--- config.mk ---
export PLATFORM = asap7
export DESIGN_NAME = param_stack
export DESIGN_NICKNAME = d
export VERILOG_FILES = /design/src/rtl/param_stack.sv
export SDC_FILE = /design/constraint.sdc
export NUM_CORES = 1
export LEC_CHECK = 0
export BUFFER_PORTS_ARGS = -buffer_cell BUFx2_ASAP7_75t_R
export CORE_MARGIN = 1
export CORE_UTILIZATION = 55
export CORNER = TC
export CTS_BUF_LIST = BUFx8_ASAP7_75t_R
export CTS_CLUSTER_DIAMETER = 20
export DETAILED_ROUTE_END_ITERATION = 6
export PLACE_DENSITY = 0.78
export SLEW_MARGIN = 40
export SYNTH_ARGS = -nofsm -noshare
export SYNTH_HDL_FRONTEND = slang
export SYNTH_SLANG_ARGS = --single-unit
--- constraint.sdc ---
# times in ps, capacitances in fF
create_clock -name clk -period 250 [get_ports clk]
set_input_delay 25 -clock clk [delete_from_list [all_inputs] [get_ports clk]]
set_output_delay 25 -clock clk [all_outputs]
set_load 1 [all_outputs]
--- src/rtl/param_stack.sv ---
// Parametrised LIFO with full/count status, sticky overflow/underflow flags and replace-top on push+pop.
// One-cycle pop latency (registered data_out/pop_valid); no backpressure: rejected pushes/pops only set the sticky flags.
module param_stack #(
    parameter int WIDTH = 8,
    parameter int DEPTH = 8,
    localparam int CW = $clog2(DEPTH + 1)
) (
    input  logic             clk,
    input  logic             reset,
    input  logic             push,
    input  logic             pop,
    input  logic [WIDTH-1:0] data_in,
    input  logic             clear_err,
    output logic [WIDTH-1:0] data_out,
    output logic             pop_valid,
    output logic [CW-1:0]    count,
    output logic             empty,
    output logic             full,
    output logic             overflow,
    output logic             underflow
);

    localparam int AW = (DEPTH > 1) ? $clog2(DEPTH) : 1;

    logic [WIDTH-1:0] mem_q [DEPTH];

    logic [CW-1:0]    count_q, count_d;
    logic [WIDTH-1:0] data_out_q, data_out_d;
    logic             pop_valid_q, pop_valid_d;
    logic             overflow_q, overflow_d;
    logic             underflow_q, underflow_d;

    logic             mem_we;
    logic [AW-1:0]    mem_waddr;
    logic [AW-1:0]    top_idx;
    logic [AW-1:0]    free_idx;
    logic             empty_w;
    logic             full_w;

    assign empty_w  = (count_q == '0);
    assign full_w   = (count_q == CW'(DEPTH));
    assign top_idx  = AW'(count_q - CW'(1));
    assign free_idx = AW'(count_q);

    always_comb begin
        count_d     = count_q;
        data_out_d  = data_out_q;
        pop_valid_d = 1'b0;
        overflow_d  = clear_err ? 1'b0 : overflow_q;
        underflow_d = clear_err ? 1'b0 : underflow_q;
        mem_we      = 1'b0;
        mem_waddr   = free_idx;

        unique case ({push, pop})
            2'b10: begin
                if (full_w) begin
                    overflow_d = 1'b1;
                end else begin
                    mem_we    = 1'b1;
                    mem_waddr = free_idx;
                    count_d   = count_q + CW'(1);
                end
            end
            2'b01: begin
                if (empty_w) begin
                    underflow_d = 1'b1;
                end else begin
                    data_out_d  = mem_q[top_idx];
                    pop_valid_d = 1'b1;
                    count_d     = count_q - CW'(1);
                end
            end
            2'b11: begin
                // Replace-top keeps the depth constant; on an empty stack the word passes straight through.
                pop_valid_d = 1'b1;
                if (empty_w) begin
                    data_out_d = data_in;
                end else begin
                    data_out_d = mem_q[top_idx];
                    mem_we     = 1'b1;
                    mem_waddr  = top_idx;
                end
            end
            default: begin
            end
        endcase

        // Reset dominates every other request, including the memory write.
        if (reset) begin
            count_d     = '0;
            data_out_d  = '0;
            pop_valid_d = 1'b0;
            overflow_d  = 1'b0;
            underflow_d = 1'b0;
            mem_we      = 1'b0;
        end
    end

    always_ff @(posedge clk) begin
        count_q     <= count_d;
        data_out_q  <= data_out_d;
        pop_valid_q <= pop_valid_d;
        overflow_q  <= overflow_d;
        underflow_q <= underflow_d;
    end

    always_ff @(posedge clk) begin
        if (mem_we) begin
            mem_q[mem_waddr] <= data_in;
        end
    end

    assign data_out  = data_out_q;
    assign pop_valid = pop_valid_q;
    assign count     = count_q;
    assign empty     = empty_w;
    assign full      = full_w;
    assign overflow  = overflow_q;
    assign underflow = underflow_q;

endmodule

==> results.json, run 1 <==
{
  "final_area_sq_um": 71.02,
  "skew_ps": 2.913,
  "grt_start_max_net_pins": 17,
  "drtIter0Drc": 65,
  "combPwrFrac": 0.331,
  "start_util": 0.5569,
  "hold_violations": 0,
  "cts_tree": "built",
  "worst_hold_slack_ps": 2.496,
  "cts_root_buf": "BUFx8",
  "avgSynthCellArea_sq_um": 0.1342,
  "worst_slack_ps": -30.02,
  "syn_area_sq_um": 58.93,
  "dp_slack_ps": -32.28,
  "crit_arrival_ps": 322,
  "period_share": 1.120,
  "dieArea_sq_um": 152.5,
  "synth.top_cell.area_share": 0.3909,
  "vias": 4261,
  "cp.required_ps": 292,
  "worst_pin_slew_ps": 66.41,
  "pwr-share-clk": 0.198,
  "io_pins": 30,
  "slew_violations": 0,
  "antenna_cells": 0,
  "layout-drive-gt1-share": 0.5058,
  "rsz0062_at_grt": "true",
  "end_kind": "flop",
  "ys.flop_type": "DFFHQNx1",
  "path_class": "flop to flop",
  "cts_made_buffers": 9,
  "drt_pre_antenna_iters": 3,
  "p_leak_nw": 74.10,
  "critPathMaxStageDelay_ps": 68,
  "status": "complete, but fails checks",
  "wl_per_cell_um": 2.066,
  "crit_path_cell_trace": "BUFx3 > OR2x6 > OR3x1 > AO21x1 > BUFx2 > NAND2x2 > OA21x2",
  "drc": 0,
  "start_kind": "flop",
  "grt_usage": 0.09838,
  "drv_cap": 0,
  "ys_seq_elements": 79,
  "min_path_type": "input pin to flop",
  "die_w_um": 12.35,
  "multi_input_area_sq_um": 31.36,
  "grt_pass1_wl_mm": 1.913,
  "drtAntennaViolNets": 0,
  "grt_pass1_vias": 3802,
  "switchingPower_w": 0.0003840,
  "synthCells": 439,
  "io_buffers": 29,
  "wl_mm": 1.227,
  "path_clk_slew_ps": 16,
  "ys_types": 36,
  "total_power_w": 0.001327,
  "clockBufferDepth": 2,
  "synth_fp_nets": 452,
  "seq_area_frac_synth": 0.3909,
  "synthToLayoutAreaGrowth_pct": 20.51,
  "routabilityCongestion": 0.5910,
  "max_freq_mhz": 3571,
  "cp_slowest_cell": "DFFHQNx1",
  "slew_headroom": 0.7925,
  "final_util": 0.6711,
  "final-seq-area_sq_um": 23.04,
  "dpl_cell_area_sq_um": 64.37,
  "gr-total-overflow": 0,
  "yosysTopAreaCell": "DFFHQNx1",
  "p_sw_frac": 0.2895,
  "p_int_w": 0.0009425,
  "seqPwrFrac": 0.471,
  "yosysWarnings": 1,
  "cp_max_fo": 7,
  "fillers": 496,
  "ir_drop_mv": 9.896,
  "cts.sinks": 79,
  "synthArstFlopShare": 0,
  "clkLatencyLatePin_ps": 54,
  "routed_via_density": 7.173,
  "fp.coreArea_sq_um": 105.8,
  "die_y_um": 12.35,
  "nNetsFinal": 528,
  "fin_crit_ps": 280.0,
  "core.rowCount": 38,
  "netlist_top_cells_area": "DFFHQNx1 39%, NAND2x1 12%, OA21x2 12%, AO21x1 3.7%, OA211x2 3.2%",
  "setup_viol": 77,
  "h-tree-depth": 3,
  "violations": "negative setup slack",
  "power_density_nw_per_um2": 18680,
  "dp_hpwl_um": 800.7
}
==> metal layers <==
metal / GRT usage / wire, um
M2: 0.2464 / 482
M3: 0.1834 / 580
M4: 0.02989 / 147
M5: 0.02299 / 17
M6: 0 / 0
M7: 0 / 0
==> layout by cell type, fill, tap and decap left out, drive strengths merged <==
cell type / n
BUF: 115
NAND2: 83
DFFHQN: 79
OA21: 67
INV: 34
AO21: 25
AND2: 17
OA211: 16
OAI22: 8
NOR2: 8
AND3: 7
OR3: 6
AO22: 6
XNOR2: 6
AOI21: 5
OAI21: 5
OR2: 5
OR4: 4
AO211: 4
OR5: 4
AO32: 3
AND4: 3
AO222: 2
AOI221: 2
NAND3: 1
OA222: 1
OA22: 1
AOI211: 1
==> worst max-delay path: cells and delay by family (launching register included) <==
family                 cells  cell delay (ps)
AOI/OAI and AO/OA          2               51
buffers and inverters      2               73
and+or+nand+nor            3               73
DFF                        1               68
==> what timing repair did <==
action                                 4_1_cts  5_1_grt
hold buffers                                 1        0
pin swaps                                    4       16
setup endpoints to repair                   78       80
resized for setup                           27       22
setup buffers                               11        6
endpoints found under the hold margin        3        0
gates cloned                                 7        3
==> metrics by stage <==
stage | instances | setup TNS (ps)
after CTS | 585 | -1150
after detailed placement | 552 | -1783
after global routing | 594 | -1956
final | 594 | -1497
after floorplan | 439 | -560.1
after global placement | 552 | -1489
==> area by class of cell <==
type,count,share of cell area
inverter,29,0.01971
clock buffer,9,0.02217
timing repair buffer,106,0.1560
sequential,79,0.3244
clock inverter,5,0.004927
multi-input combinational,290,0.4416
tap,76,0.03121
==> final timing paths <==
| check | cells past startpoint | startpoint | to | slack [ps] |
|---|---|---|---|---|
| min reg2reg | 1 | data_out[3] | data_out[3] | 62 |
| max | 7 | count[0] | mem_q[3][6] | -30 |
| min | 3 | clear_err | underflow | 2 |
| max reg2reg | 7 | count[0] | mem_q[3][6] | -30 |
==> synthesized netlist by cell type (8+ instances only) <==
library cell and count:
BUFx2 15, DFFHQNx1 79, OAI22x1 8, AO21x1 25, BUFx6f 9, INVx1 27, OA21x2 67, NAND2x1 83
OA211x2 16, BUFx3 14, NOR2x1 8, AND2x2 15
==> power by group through the flow <==
stage	Combinational (W)	Clock [W]	Sequential [W]
2_1_floorplan	0.000347	0	0.000622
3_3_place_gp	0.000393	0	0.000630
3_5_place_dp	0.000397	0	0.000631
4_1_cts	0.000422	0.000262	0.000619
5_1_grt	0.000458	0.000275	0.000629
6_report	0.000440	0.000263	0.000624
==> state kept, by name, summed over array words and instances (netlist names) <==
| signal | cells |
|---|---|
| underflow | 1 |
| pop_valid | 1 |
| mem_q | 64 |
| count | 4 |
| data_out | 8 |
| overflow | 1 |
==> cell families (layout without fill, tap and decap cells) <==
group,Yosys count,count (layout),synth area share
compound gates,146,146,0.2808
simple gates,138,138,0.2143
flops,79,79,0.3909
buf+inv,70,149,0.09748
xor+xnor,6,6,0.01658
(Power assumes the default switching activity.)
==> run 2, diff against run 1 <==
Settings changed: CTS_BUF_LIST BUFx8_ASAP7_75t_R to not set.
==> results.json, run 2 (synthesized netlist as in run 1, its figures left out) <==
{
  "dp_slack_ps": -32.28,
  "top_register": "mem_q",
  "min_path_type": "input pin to flop",
  "final_cells": 620,
  "path_clk_slew_ps": 38,
  "rsz0062_at_grt": "true",
  "core.rowCount": 38,
  "worst_slack_ps": -33.01,
  "cp_max_fo": 8,
  "final_common_cell": "DFFHQNx1",
  "cts_made_buffers": 9,
  "fillers": 489,
  "dr_wl_m4_um": 156,
  "wl_mm": 1.302,
  "path_class": "flop to flop",
  "drt_pre_antenna_iters": 4,
  "rr_worst_depth": 7,
  "nNetsFinal": 554,
  "start_kind": "flop",
  "fp.coreArea_sq_um": 105.8,
  "grtUsagem3": 0.1917,
  "drt-m2-wl_um": 481,
  "fin_tns_setup_ps": -1823,
  "grt_pass1_wl_mm": 1.911,
  "grt.busiest_layer": "M2",
  "wl_per_cell_um": 2.100,
  "grt_pass1_vias": 3872,
  "die_y_um": 12.35,
  "worstSetupEndpoint": "mem_q[0][4]",
  "p_leak_nw": 76.73,
  "vias": 4400,
  "io_pins": 30,
  "use_m4": 0.02778,
  "antenna_cells": 0,
  "layout-drive-gt1-share": 0.5533,
  "cts_tree": "built",
  "cts_root_buf": "BUFx2",
  "route.m3.wl_um": 643,
  "h-tree-depth": 3,
  "crit_buf_inv": 2,
  "dieArea_sq_um": 152.5,
  "cp_slowest_cell": "DFFHQNx1",
  "ir_drop_mv": 9.254,
  "largest_reg_flops": 64,
  "drtIter0Drc": 92,
  "start_util": 0.5569,
  "crit_arrival_ps": 338,
  "gr-total-overflow": 0,
  "path_delay_family": "simple AND/OR/NAND/NOR gates",
  "violations": "negative setup slack",
  "critPathMaxStageDelay_ps": 75,
  "period_share": 1.132,
  "drc": 0,
  "fin_crit_ps": 283.0,
  "startpoint": "count[0]",
  "synthToLayoutAreaGrowth_pct": 24.25,
  "cts.sinks": 79,
  "routed_via_density": 7.097,
  "cp.required_ps": 305,
  "grt_use_m2": 0.2400,
  "hold_violations": 0,
  "max_freq_mhz": 3533,
  "clockBufferDepth": 2,
  "clkLatencyLatePin_ps": 66,
  "routabilityCongestion": 0.5910,
  "worst_pin_slew_ps": 71.59,
  "drtAntennaViolNets": 0,
  "reg2reg_slack_ps": -33,
  "cp.depth": 7,
  "final_cell_mix": "79 x DFFHQNx1, 67 x OA21x2, 60 x NAND2x1",
  "rr_endpoint": "mem_q[0][4]",
  "dp_hpwl_um": 800.7,
  "placed_cells": 552,
  "skew_ps": 6.113,
  "setup_viol": 79,
  "drv_cap": 0,
  "die_w_um": 12.35,
  "slew_headroom": 0.7763,
  "grt_start_max_net_pins": 27,
  "power_density_nw_per_um2": 17830,
  "crit_path_cell_trace": "BUFx6f > NAND3x2 > AND2x2 > OR5x1 > BUFx6f > NAND2x1 > OA21x2",
  "crit_top_cell": "BUFx6f",
  "end_kind": "flop",
  "status": "complete, but fails checks",
  "slew_violations": 0,
  "io_buffers": 29,
  "r2r-start": "count[0]",
  "grt_usage": 0.09829
}
-- run 2: worst min-delay path, cell delays in order --
cell    delay, ps
BUFx2          15
BUFx2          27
OA21x2         27
-- run 2: area by class of cell --
type                            instances  area (sq um)  share of cell area
Clock inverter                          2        0.1750            0.002389
Tap cell                               76         2.216             0.03027
Sequential cell                        79         23.04              0.3146
Multi-Input combinational cell        291         32.03              0.4375
Clock buffer                           12         1.239             0.01693
Timing Repair Buffer                  131         13.06              0.1784
Inverter                               29         1.458             0.01991
-- run 2: worst min-delay path by stage --
stage | start | end | slack, ps | depth (start not counted)
CTS | data_in[5] | mem_q[4][5] | 4 | 3
global placement | reset | pop_valid | 52 | 2
global route | data_in[0] | mem_q[7][0] | 0.9 | 3
finish | data_in[1] | mem_q[7][1] | 6 | 3
floorplan | reset | count[1] | 22 | 1
detailed placement | reset | count[1] | 52 | 2
-- run 2: routing by layer --
layer,vias up,share of wire
M7,-,0
M6,0,0
M5,0,0.015
M4,28,0.12
M3,293,0.49
M2,2385,0.37
M1,1694,-
-- run 2: power by group --
| part | leakage (nW) | switching [W] | internal (W) |
|---|---|---|---|
| sequential | 17.5 | 0.0000901 | 0.000535 |
| clock | 1.67 | 0.000129 | 0.0000877 |
| combinational | 57.6 | 0.000175 | 0.000290 |
-- run 2: per-stage QoR --
stage                     instance area (sq um)  total power, W    util  hold slack, ps
after CTS                                 69.33        0.001256  0.6551           3.722
after detailed placement                  64.37        0.001028  0.6083           52.31
after floorplan                           60.19       0.0009687       -           22.14
final                                     73.22        0.001305  0.6919           5.666
after global placement                    64.37        0.001023  0.6083           52.34
after global routing                      73.22        0.001339  0.6919          0.8995
-- run 2: what timing repair did --
action | CTS | global route
endpoints found under the setup margin | 78 | 81
hold endpoints to repair | 69 | 2
gates resized for setup | 25 | 40
cloned | 6 | 8
hold buffers | 12 | 1
setup buffers | 14 | 13
pin swaps | 6 | 11
==> run 3, diff against run 2 <==
Settings changed: PLACE_DENSITY 0.78 to not set, PLACE_DENSITY_LB_ADDON set to 0.2.
==> results.json, run 3 (synthesized netlist as in run 1, its figures left out) <==
{
  "status": "complete, but fails checks",
  "violations": "negative setup slack",
  "cp.required_ps": 307,
  "skew_ps": 6.281,
  "clockBufferDepth": 2,
  "final_cell_mix": "78 x DFFHQNx1, 67 x OA21x2, 59 x NAND2x1",
  "fp.coreArea_sq_um": 105.8,
  "end_kind": "flop",
  "start_kind": "flop",
  "worst_pin_slew_ps": 57.29,
  "cts_root_buf": "BUFx2",
  "die_y_um": 12.35,
  "placed_cells": 553,
  "cts.sinks": 79,
  "layout-drive-gt1-share": 0.5523,
  "core.rowCount": 38,
  "drc": 0,
  "drtIter0Drc": 104,
  "antenna_cells": 0,
  "top_register": "mem_q",
  "die_w_um": 12.35,
  "wl_mm": 1.245,
  "routed_via_density": 6.958,
  "total_power_w": 0.001342,
  "grt_pass1_wl_mm": 1.953,
  "gr-total-overflow": 0,
  "largest_reg_flops": 64,
  "setup_viol": 80,
  "final_util": 0.6939,
  "drv_cap": 0,
  "slew_headroom": 0.8210,
  "routabilityCongestion": 0.5802,
  "drtAntennaViolNets": 0,
  "dp_hpwl_um": 816.9,
  "route.m3.wl_um": 622,
  "hold_violations": 0,
  "clkLatencyLatePin_ps": 67,
  "final_cells": 621,
  "io_buffers": 29,
  "grt_pass1_vias": 4003,
  "drt-m2-wl_um": 497,
  "period_share": 1.157,
  "nNetsFinal": 553,
  "crit_arrival_ps": 346,
  "wl_per_cell_um": 2.005,
  "dr_wl_m4_um": 107,
  "vias": 4321,
  "ir_drop_mv": 8.583,
  "start_util": 0.5569,
  "p_leak_nw": 76.45,
  "worst_slack_ps": -39.19,
  "drt_pre_antenna_iters": 4,
  "synthToLayoutAreaGrowth_pct": 24.59,
  "power_density_nw_per_um2": 18280,
  "slew_violations": 0,
  "path_class": "flop to flop",
  "io_pins": 30,
  "h-tree-depth": 3,
  "fin_tns_setup_ps": -2180,
  "rsz0062_at_grt": "true",
  "dieArea_sq_um": 152.5,
  "fin_crit_ps": 289.2,
  "min_path_type": "input pin to flop",
  "cts_tree": "built",
  "path_clk_slew_ps": 42,
  "grt_start_max_net_pins": 32,
  "fillers": 526,
  "cts_made_buffers": 9,
  "max_freq_mhz": 3458,
  "grt_usage": 0.1000,
  "final_common_cell": "DFFHQNx1",
  "cp_max_fo": 6
}
run 3: cell count changes in the layout (fill, tap and decap cells not counted), sizes merged:
cell / previous run / this run
INV: 31 / 32
AO211: 5 / 4
CKINVDC: 0 / 1
run 3: worst paths after layout:
path / slack (ps) / from / depth (start not counted) / to
min: 6 / data_in[1] / 3 / mem_q[5][1]
max reg2reg: -39 / count[0] / 7 / mem_q[1][0]
max: -39 / count[0] / 7 / mem_q[1][0]
min reg2reg: 63 / mem_q[7][7] / 2 / mem_q[7][7]
run 3: repair_timing:
| action | in CTS | in global routing |
|---|---|---|
| hold buffers | 13 | 6 |
| cloned | 2 | 5 |
| gates resized for setup | 23 | 36 |
| setup buffers | 16 | 10 |
| endpoints found under the setup margin | 79 | 82 |
| pin swaps | 9 | 5 |
| hold endpoints to repair | 69 | 19 |
run 3: final cells by class:
class | count | area, sq um | share of cell area
Timing Repair Buffer | 131 | 12.89 | 0.1755
Tap cell | 76 | 2.216 | 0.03018
Clock inverter | 4 | 0.5686 | 0.007744
Clock buffer | 12 | 1.604 | 0.02184
Multi-Input combinational cell | 290 | 31.65 | 0.4311
Sequential cell | 79 | 23.05 | 0.3139
Inverter | 29 | 1.443 | 0.01966
run 3: through the flow:
step	hold slack, ps	worst slack, ps	instance area (sq um)
6_report	6.308	-39.19	73.42
5_1_grt	0.5532	-42.93	73.42
4_1_cts	2.196	-30.70	70.28
3_5_place_dp	51.56	-30.70	64.57
3_3_place_gp	51.42	-29.73	64.57
2_1_floorplan	22.14	-29.61	60.19
run 3: layer usage:
| metal | vias up | track usage | share of wire |
|---|---|---|---|
| M7 | - | 0 | 0 |
| M6 | 0 | 0 | 0 |
| M5 | 0 | 0.02573 | 0.014 |
| M4 | 22 | 0.02354 | 0.086 |
| M3 | 218 | 0.1968 | 0.50 |
| M2 | 2391 | 0.2419 | 0.40 |
| M1 | 1690 | - | - |
run 3: worst max-delay path, cell delays in order (launching register included):
cell	delay (ps)
DFFHQNx1	69
BUFx3	31
AO21x1	28
OA21x2	24
OR5x1	55
BUFx6f	30
NAND2x2	15
OA21x2	23
run 3: power by group:
| part | leakage, nW | internal [W] | switching (W) |
|---|---|---|---|
| Sequential | 17.6 | 0.000534 | 0.0000863 |
| Combinational | 56.4 | 0.000281 | 0.000170 |
| Clock | 2.54 | 0.000128 | 0.000143 |
